`src/rtl/pia_irq_channel.sv`:
```
// pia_irq_channel: one PIA side's Cx1/Cx2 edge detection, IRQx1/IRQx2 flags, read-clear lock and Cx2 output sequencing
//   in : clk, nreset (async active-low), cr[5:0], readp (data register read), deselect (end of access), cx1, cx2_in
//   out: irq1/irq2 (CR bits 7/6), nirq (active-low request), cx2_out, cx2_oe
module pia_irq_channel #(
  parameter int SYNC_STAGES  = 2,
  parameter int PULSE_CYCLES = 1
) (
  input  logic       clk,
  input  logic       nreset,
  input  logic [5:0] cr,
  input  logic       readp,
  input  logic       deselect,
  input  logic       cx1,
  input  logic       cx2_in,
  output logic       irq1,
  output logic       irq2,
  output logic       nirq,
  output logic       cx2_out,
  output logic       cx2_oe
);
  typedef enum logic {READY, LOCKED} lock_t;
  typedef enum logic [1:0] {IDLE, HS_LOW, PULSE} cx2_t;
  logic [SYNC_STAGES-1:0] s1, s2;
  logic                   p1, p2, armed, act1, act2, clr, hs, pm, nxt_out;
  logic [2:0]             arm;
  logic [3:0]             pcnt, nxt_pcnt;
  lock_t                  lock;
  cx2_t                   st, nxt_st;
  logic                   unused_cr2;
  assign unused_cr2 = cr[2];
  // pins already high at reset release would look like rising edges until the chain and previous sample fill
  assign armed = arm == 3'(SYNC_STAGES + 1);
  assign act1  = armed & (s1[SYNC_STAGES-1] ^ p1) & (cr[1] ? s1[SYNC_STAGES-1] : ~s1[SYNC_STAGES-1]);
  assign act2  = armed & ~cr[5] & (s2[SYNC_STAGES-1] ^ p2) & (cr[4] ? s2[SYNC_STAGES-1] : ~s2[SYNC_STAGES-1]);
  assign clr   = lock == READY & readp;
  assign nirq  = ~((irq1 & cr[0]) | (irq2 & cr[3] & ~cr[5]));
  assign cx2_oe = cr[5];
  assign hs = cr[5:3] == 3'b100;
  assign pm = cr[5:3] == 3'b101;
  // leaving a mode is implicit: HS_LOW/PULSE are only held while their own mode is selected
  always_comb begin
    nxt_st   = hs ? ((clr || (st == HS_LOW && !act1)) ? HS_LOW : IDLE)
             : pm ? ((clr || (st == PULSE && pcnt != 4'd0)) ? PULSE : IDLE)
             : IDLE;
    nxt_pcnt = (pm && clr) ? 4'(PULSE_CYCLES - 1) : (pm && st == PULSE && pcnt != 4'd0) ? pcnt - 4'd1 : 4'd0;
    nxt_out  = !cr[5] ? 1'b1 : cr[4] ? cr[3] : nxt_st == IDLE;
  end
  always_ff @(posedge clk or negedge nreset) begin
    if (!nreset) begin
      s1      <= '0;
      s2      <= '0;
      p1      <= 1'b0;
      p2      <= 1'b0;
      arm     <= 3'd0;
      lock    <= READY;
      irq1    <= 1'b0;
      irq2    <= 1'b0;
      st      <= IDLE;
      pcnt    <= 4'd0;
      cx2_out <= 1'b1;
    end else begin
      s1      <= {s1[SYNC_STAGES-2:0], cx1};
      s2      <= {s2[SYNC_STAGES-2:0], cx2_in};
      p1      <= s1[SYNC_STAGES-1];
      p2      <= s2[SYNC_STAGES-1];
      arm     <= armed ? arm : arm + 3'd1;
      lock    <= lock == READY ? (readp ? LOCKED : READY) : (deselect ? READY : LOCKED);
      // an edge in the same cycle as a clear leaves its flag set
      irq1    <= act1 | (irq1 & ~clr);
      irq2    <= ~cr[5] & (act2 | (irq2 & ~clr));
      st      <= nxt_st;
      pcnt    <= nxt_pcnt;
      cx2_out <= nxt_out;
    end
  end
endmodule

```
`config.mk`:
```
export PLATFORM = asap7
export DESIGN_NAME = pia_irq_channel
export DESIGN_NICKNAME = d
export VERILOG_FILES = /design/src/rtl/pia_irq_channel.sv
export SDC_FILE = /design/constraint.sdc
export NUM_CORES = 1
export LEC_CHECK = 0
export BUFFER_PORTS_ARGS = -buffer_cell BUFx2_ASAP7_75t_R
export CORE_MARGIN = 2.5
export CORE_UTILIZATION = 55
export CORNER = BC
export CTS_BUF_LIST = BUFx2_ASAP7_75t_R
export DETAILED_ROUTE_END_ITERATION = 10
export GPL_ROUTABILITY_DRIVEN = 0
export PLACE_DENSITY = 0.77
export SYNTH_ARGS = -nofsm -noshare
export SYNTH_HDL_FRONTEND = slang
export SYNTH_SLANG_ARGS = --single-unit
```
`constraint.sdc`:
```
# times in ps, capacitances in fF
create_clock -name clk -period 180 [get_ports clk]
set_input_delay 36 -clock clk [delete_from_list [all_inputs] [get_ports clk]]
set_output_delay 36 -clock clk [all_outputs]
set_load 5 [all_outputs]
```
==> results of run 1 <==
-- worst max-delay path, stage by stage (launching register included) --
cell and delay (ps):
DFFASRHQNx1 43, INVx1 12, AND3x1 21, AOI21x1 7
BUFx2 20
-- worst paths after layout --
path	depth (start not counted)	endpoint	from
min in group clk	2	s1[0]	cx1
max in group asynchronous	1	cx2_out	nreset
worst min register to register	1	s2[1]	s2[0]
worst max register to register	5	pcnt[3]	pcnt[1]
worst min-delay path	1	arm[1]	nreset
worst max-delay path	4	nirq	irq2
-- cells in the final DEF (no fill, tap or decap), drive strengths merged --
cell type / count
TIEHI: 19
AO31: 1
BUF: 22
AOI21: 2
INV: 17
AOI211: 1
NOR2: 4
OR3: 3
AO21: 5
DFFASRHQN: 19
NAND2: 4
OA21: 3
XNOR2: 1
AND3: 6
AND2: 4
AO221: 1
AO32: 2
-- through the flow --
| step | setup slack (ps) | total power [mW] | hold WS, ps | instances | cell area, sq um |
|---|---|---|---|---|---|
| after floorplan | 22.8 | 0.158 | 10.2 | 93 | 12.6 |
| after global placement | 18.7 | 0.174 | 32.3 | 140 | 14.7 |
| after detailed placement | 17.1 | 0.175 | 32.4 | 140 | 14.7 |
| after CTS | 7.69 | 0.248 | 7.83 | 146 | 15.1 |
| after global routing | 4.56 | 0.256 | 5.59 | 146 | 15.1 |
| final | 7.01 | 0.248 | 6.92 | 146 | 15.1 |
-- logic make-up (layout without fill, tap and decap cells) --
family          after synthesis  after routing  synth area share (%)
simple gates                 21             21                  15.7
other cells                   1             19                 0.369
buf+inv                      18             39                  6.89
flops                        19             19                  60.8
xor+xnor                      1              1                  1.35
compound gates               15             15                  14.9
-- sequential cells by signal, summed over array words and instances (netlist names) --
signal,cells
lock,1
p1,1
s1,2
arm,3
st,2
pcnt,4
p2,1
s2,2
cx2_out,1
irq1,1
irq2,1
-- layer usage --
| metal | global-route usage (%) | part of all wire (%) | vias up |
|---|---|---|---|
| M1 | - | - | 296 |
| M2 | 5.11 | 31 | 405 |
| M3 | 5.78 | 51 | 39 |
| M4 | 2.15 | 12 | 12 |
| M5 | 1.13 | 5.4 | 0 |
| M6 | 0 | 0 | 0 |
| M7 | 0 | 0 | - |
-- repair_timing --
action                                  in CTS  in global routing
hold buffers                                 2                  0
endpoints found under the setup margin       0                  0
gates resized for setup                      0                  0
endpoints found under the hold margin        2                  0
-- cells in the mapped netlist (all sizes together) --
cell type and instances:
AO32 2, AND2 4, AO31 1, DFFASRHQN 19, AND3 6, BUF 1
NOR2 4, NAND2 4, XNOR2 1, AOI211 1, OR3 3, AO21 5
INV 17, AO221 1, AOI21 2, OA21 3, TIEHI 1
-- power by group through the flow --
stage	registers [mW]	clock network, mW	logic (mW)
floorplan	0.128	0	0.0297
global placement	0.128	0	0.0454
detailed placement	0.128	0	0.0463
CTS	0.125	0.0763	0.0473
global route	0.125	0.0813	0.0495
finish	0.125	0.0762	0.0472
-- final cells by class --
class                      instances  area [sq um]  area share [%]
multi-input combinational         37          3.79            25.1
tap                               32         0.933            6.17
sequential                        19          7.20            47.6
tie                               19         0.831            5.50
timing repair buffer              18          1.33            8.78
inverter                          17         0.744            4.92
clock buffer                       4         0.292            1.93
==> impl_results.md, run 1 <==
* Core Rows at 16
* Top post-synthesis cells by area: DFFASRHQNx1 (61%), INVx1 (6.3%), AO21x1 (3.7%)
* Core Region at between 15 and 20 sq um
* Crit path required time at between 100 and 150 ps
* Status: complete, no violations
* Sink Count at 19
* Detailed Route WL at around 200 microns
* Pwr Density at ~16000 nW/um^2
* First-pass GRT wire length at 335 microns
* Share of cells above drive strength 1 at 28.9%
* Clock Pin Slew Worst Setup and Hold Paths at around 23 ps
* CP max FO at 3
* Worst reg2reg setup slack at approximately 13 ps
* Final #Nets at about 130
* Static Leak at between 6 and 7 nW
* Detail Route M3 WL at about 100 microns
* Avg Cell Area, Syn at 0.158 sq um
* Grt total ovfl at 0
* Setup crit end kind: output port
* Min Tclk post-route at 173 ps
* Fill count at just over 100
* Worst-Skew Late Latency at 33 ps
* Critical Path AT at roughly 140 ps
* Switching Share at 32.2%
* Logic pwr share at 19.0%
* Wire length on M4 at about 24 microns
* Total Routing Usage GR at 2.89%
* CTS tree: built
* Final ANT Viol Nets at 0
* Core Util, Final at 76.3%
* Vias in the first global route at 761
* Netlist cell types at 18
* Final setup viols at 0
* Die X-Extent at between 9 and 10 microns
* Fmax at 5.78 GHz
* Die Height at approximately 9.6 microns
* P_sw at around 0.08 mW
* CP startpoint kind: register
* Setup TNS at 0 ps
* H-tree depth at 1
* First-pass detailed-route iteration total at 3
* DR vias/cell at between 5 and 6
* Yosys top cell area share at between 60 and 70%
* Worst Clk Skew at 2.50 ps
* Max transition margin at 81.3%
* Final Hold Viols at 0
* Wire per inst at approximately 1.4 microns
* Mapped Area at ~12 sq um
* Post-synth top area cell: DFFASRHQNx1
* Max Slew Vio Count at 0
* Worst hold path class: in2async
* Synth Instances at between 70 and 80
* CP Class: reg2out
* Ant diodes at 0
* Share of power burned in registers at around half
* IO Port Bufs at 15
* IO Count at 17
* Initial DRC Count at 19
* Ys Warns at 1
* Tcrit/Tclk final at 96.1%
* Largest net degree at the start of global routing at 20
* DRC violations left at 0
* Routed vias at 752
* DPL Wire Length at between 150 and 200 microns
* Clock network power share at 30.7%
* Post CTS Setup Buffer Count at 0
* Internal power at about 0.17 mW
* Seq/Total Area, Yosys at between 60% and 70%
* Wl on M2 at about 62 microns
* Initial core utilization at between 50 and 60%
* Total die area at between 90 and 100 sq um
* Clock Tree Root: BUFx2
* Area delta synth->final at 27.5%
* Maximum vdd drop at between 6000 and 7000 uV
* Number of synthesized register bits at 19
* Number of buffers created by CTS at 3
* Tightest Pin Transition at between 50 and 60 ps
* Clock buffer depth at 2
* RSZ-0062 raised after global routing: no
* Max_cap viols at 0
(Power assumes the default switching activity.)
==> inputs of run 2 (changes only) <==
CORE_UTILIZATION = 50   (was 55)
PLACE_DENSITY = 0.71   (was 0.77)
==> run 2 against run 1 <==
  * Utilization fell by 7.1 points
  * Combinational power fell by 2%
  * Clock skew is essentially flat
  * Count of clock-buffer cells in the layout decreased by 1
  * First-iteration DRC count is 53% lower
  * Register-to-register slack gained 7 ps
  * Routed wire length fell by 6.9%
  * Final cell count increased by 2.1%
  * Critical endpoint unchanged
  * Largest power group unchanged
==> impl_results.md, run 2 (same netlist as run 1, synthesis figures left out) <==
* Total Routing Usage GR at 2.48%
* Max incr delay on CP at 42 ps
* CP startpoint kind: register
* Status: complete, no violations
* Sink Count at 19
* IO Count at 17
* Initial core utilization at about 54%
* Crit path required time at around 140 ps
* Share of cells above drive strength 1 at between 20% and 30%
* CP max FO at 3
* Fill count at approximately 110
* Setup crit end kind: output port
* Detailed Route WL at ~190 microns
* Registers with the most flip-flops: pcnt: 4 flops, arm: 3 flops
* Max transition margin at 79.4%
* H-tree depth at 1
* Die Height at slightly below 10 microns
* Max Slew Vio Count at 0
* Cell family with most CP delay: flip-flops
* RSZ-0062 raised after global routing: no
* Final Hold Viols at 0
* Critical Path AT at between 100 and 150 ps
* IO Port Bufs at 15
* CP Class: reg2out
* Wire per inst at between 1 and 1.5 microns
* Core Region at around 22 sq um
* Final ANT Viol Nets at 0
* First-pass detailed-route iteration total at 2
* Commonest non-fill, non-tap cells in the layout: BUFx2 (20), DFFASRHQNx1 (19), TIEHIx1 (19), INVx1 (17), AO21x1 (5)
* Biggest register: pcnt
* Worst Clk Skew at between 2 and 2.5 ps
* Static Leak at around 6.5 nW
* Die X-Extent at 9.87 microns
* Clock Tree Root: BUFx2
* DRC violations left at 0
* Final #Nets at around 130
* Max_cap viols at 0
* Maximum vdd drop at 6520 uV
* Largest register FFs at 4
* Initial DRC Count at 9
* CP Cell Sequence: INVx1 -> AND3x1 -> AOI21x1 -> BUFx2
* Total die area at 97.4 sq um
* Worst-Skew Late Latency at 33 ps
* DR vias/cell at 5.01
* CTS Hold Buffers Added at 2
* Tcrit/Tclk final at 94.7%
* Final Hold Slack at 5.24 ps
* Buf+Inv Stages, Crit Path at 2
* DPL Wire Length at approximately 150 microns
* Post CTS Setup Buffer Count at 0
* CTS tree: built
* Slowest-stage cell, CP: DFFASRHQNx1
* # resized after CTS at 0
* Vias in the first global route at 704
* Fmax at approximately 5.9 GHz
* Min Tclk post-route at 171 ps
* Worst reg2reg setup slack at between 20 and 25 ps
* Worst hold path class: in2async
* Tightest Pin Transition at ~66 ps
* First-pass GRT wire length at 316 microns
* Ant diodes at 0
* Pwr Density at between 15000 and 20000 nW/um^2
* Routed vias at 746
* Clock Pin Slew Worst Setup and Hold Paths at 24 ps
* Final setup viols at 0
* Largest net degree at the start of global routing at 20
* Area delta synth->final at 28.7%
* Number of buffers created by CTS at 3
* Most common cell after layout, fill and taps aside: BUFx2
* Grt total ovfl at 0
* Setup TNS at 0 ps
* Clock buffer depth at 2
* Core Rows at 17
-- run 2: layout make-up --
class | count | area, sq um | area share (%)
multi-input cells | 37 | 3.79 | 24.9
clock inverters | 1 | 0.0583 | 0.382
flip-flops and latches | 19 | 7.20 | 47.2
inverters | 17 | 0.744 | 4.88
repair buffers | 19 | 1.41 | 9.27
tie cells | 19 | 0.831 | 5.45
well taps | 34 | 0.991 | 6.50
clock buffers | 3 | 0.219 | 1.43
-- run 2: path summary, 6_finish.rpt --
check | startpoint | endpoint | depth (start not counted)
hold reg to reg | s2[0] | s2[1] | 1
setup reg to reg | pcnt[2] | pcnt[3] | 5
max in group asynchronous | nreset | cx2_out | 1
setup / recovery | irq2 | nirq | 4
min in group clk | cx2_in | s2[0] | 2
hold / removal | nreset | st[0] | 1
-- run 2: where the power goes --
| part | switching [mW] | internal (mW) |
|---|---|---|
| sequential | 0.00368 | 0.121 |
| clock | 0.0493 | 0.0246 |
| combinational | 0.0285 | 0.0179 |
| total | 0.0815 | 0.163 |
-- run 2: routing by layer --
layer	share of wire, %	vias up	wire length [microns]	track usage, %
M7	0	-	0	0
M6	0	0	0	0
M5	5.3	0	10	1.24
M4	12	7	23	1.51
M3	41	30	77	3.95
M2	41	411	78	5.58
M1	-	298	-	-
-- run 2: metrics by stage --
step	total power, mW	utilization (%)	std cells	setup WS, ps	instance area [sq um]
4_1_cts	0.246	69.1	149	8.29	15.3
6_report	0.245	69.1	149	9.47	15.3
2_1_floorplan	0.158	-	93	22.8	12.6
3_3_place_gp	0.173	67.2	143	23.8	14.8
3_5_place_dp	0.174	67.2	143	21.8	14.8
5_1_grt	0.254	69.1	149	1.42	15.3
==> inputs of run 3 (changes only) <==
CAP_MARGIN = 20   (was default)
clock period = 220 ps   (was 180 ps; I/O delays follow)
==> run 3 against run 2 <==
  * Worst hold slack better by 1.2 ps
  * Sequential power is 18% lower
  * Register-to-register slack better by 31 ps
  * Final cell count is 2.7% lower
  * Largest cell class unchanged
  * Critical path depth stayed put
  * Non-clock buffer count is 4 lower
  * Global-route usage is 0.20 points higher
  * Count of clock-buffer cells in the layout stayed put
  * Combinational power is 19% lower
  * Sequential share of layout area is 1.0 points higher
==> impl_results.md, run 3 (same netlist as run 1, synthesis figures left out) <==
* Status: complete, no violations
* Worst-Skew Late Latency at about 34 ps
* Area delta synth->final at 25.9%
* Slowest-stage cell, CP: DFFASRHQNx1
* Worst hold path class: in2reg
* CTS tree: built
* Max incr delay on CP at around 42 ps
* Fmax at 5.56 GHz
* First-pass GRT wire length at 339 microns
* Reg2reg end: pcnt[3]
* # resized after CTS at 0
* Commonest non-fill, non-tap cells in the layout: DFFASRHQNx1 (19), TIEHIx1 (19), BUFx2 (18), INVx1 (17), AO21x1 (5)
* Non-filler instance count after layout at around 150
* FF/Latch Area at around 7.2 sq um
* P_sw at between 0.06 and 0.07 mW
* Final Hold Slack at about 6.5 ps
* Final Hold Viols at 0
* Buf+Inv Stages, Crit Path at 2
* Clock buffer depth at 2
* Final #Nets at around 120
* Routed vias at 725
* HP Start: cx2_in
* Post CTS Setup Buffer Count at 0
* Max_cap viols at 0
* Max Slew Vio Count at 0
* Multi-input logic area at about 3.8 sq um
* CP Cell Sequence: INVx1 -> AND3x1 -> AOI21x1 -> BUFx2
* Maximum vdd drop at approximately 5300 uV
* H-tree depth at 1
* Clock network power share at between 30 and 40%
* Vias in the first global route at approximately 740
* Total Routing Usage GR at between 2 and 3%
* DR vias/cell at approximately 5.0
* Initial core utilization at between 50% and 60%
* Share of power burned in registers at 50.9%
* Core Region at 22.1 sq um
* Initial DRC Count at 17
* Number of buffers created by CTS at 3
* Clock Pin Slew Worst Setup and Hold Paths at approximately 24 ps
* Static Leak at approximately 6 nW
* Fill count at 131
* Pre-CTS WS at 54.6 ps
* Tightest Pin Transition at between 60 and 70 ps
* CTS Hold Buffers Added at 0
* Critical Path AT at around 140 ps
* CP Class: reg2out
* Max transition margin at between 80 and 90%
* Total die area at a little under 100 sq um
* Grt total ovfl at 0
* DRC violations left at 0
* Pwr Density at ~13000 nW/um^2
* Worst reg2reg setup slack at 51 ps
* Die Height at roughly 10 microns
* Final setup viols at 0
* Ant diodes at 0
* DP Cell Count at approximately 140
* Tcrit/Tclk final at roughly 82%
* Setup crit end kind: output port
* CP startpoint: irq2
* Core Rows at 17
* RSZ-0062 raised after global routing: no
* CP max FO at 3
* Crit path required time at approximately 180 ps
* Logic pwr share at a little under a fifth
* R2R depth at 5
* Share of cells above drive strength 1 at around 27%
* Post-DP Area at around 15 sq um
* Wire per inst at between 1 and 1.5 microns
* Switching Share at 33.6%
* Worst Clk Skew at 2.19 ps
* Cell family with most CP delay: flip-flops
* Final worst slack at between 40 and 50 ps
* FF-to-FF Start: pcnt[0]
* Registers with the most flip-flops: pcnt: 4 flops, arm: 3 flops
* Biggest register: pcnt
* CP startpoint kind: register
* Setup TNS at 0 ps
* Min Tclk post-route at 180 ps
* IO Port Bufs at 15
* Clock Tree Root: BUFx2
* Largest register FFs at 4
* Largest net degree at the start of global routing at 20
* Cell area after layout at about 15 sq um
* Die X-Extent at ~9.9 microns
* DPL Wire Length at 161 microns
* CP Capture Point: nirq
* IO Count at 17
* WP depth at 4
* Internal power at ~0.13 mW
* Detailed Route WL at 198 microns
* First-pass detailed-route iteration total at 4
* Sink Count at 19
* Final ANT Viol Nets at 0
[run 3: cell count changes in the layout (fill, tap and decap cells not counted), sizes merged]
cell  previous run  this run
BUF             22        18
[run 3: layout make-up]
cell class / count / area share (%)
Sequential cell: 19 / 48.2
Multi-Input combinational cell: 37 / 25.4
Timing Repair Buffer: 15 / 7.32
Tap cell: 34 / 6.64
Tie cell: 19 / 5.57
Inverter: 17 / 4.98
Clock buffer: 3 / 1.46
Clock inverter: 1 / 0.391
[run 3: per-stage QoR]
step	power, mW	utilization (%)
after CTS	0.201	67.7
after detailed placement	0.143	66.4
after global placement	0.142	66.4
after floorplan	0.129	-
after global routing	0.207	67.7
final	0.200	67.7
[run 3: worst register-to-register path, stage delays in order, from the launching register on]
cell	delay, ps
DFFASRHQNx1	54
AND3x2	21
AND2x2	14
OR3x1	24
AOI211x1	22
AND3x2	23
[run 3: power by group through the flow]
| stage | Combinational [mW] | Clock [mW] | Sequential, mW |
|---|---|---|---|
| after floorplan | 0.0243 | 0 | 0.105 |
| after global routing | 0.0396 | 0.0654 | 0.102 |
| final | 0.0374 | 0.0610 | 0.102 |
| after detailed placement | 0.0378 | 0 | 0.105 |
| after global placement | 0.0371 | 0 | 0.105 |
| after CTS | 0.0378 | 0.0609 | 0.102 |
[run 3: worst min path at each step]
stage               to  depth (start not counted)
6_report         s2[0]                          1
4_1_cts          s2[0]                          1
3_5_place_dp     s2[1]                          1
3_3_place_gp     s1[1]                          1
5_1_grt          s2[0]                          1
2_1_floorplan  cx2_out                          0
[run 3: per-layer routing]
| metal | routed length [microns] | global-route usage, % |
|---|---|---|
| M4 | 19 | 1.59 |
| M3 | 94 | 4.57 |
| M5 | 5 | 1.28 |
| M6 | 0 | 0 |
| M2 | 79 | 5.77 |
| M7 | 0 | 0 |
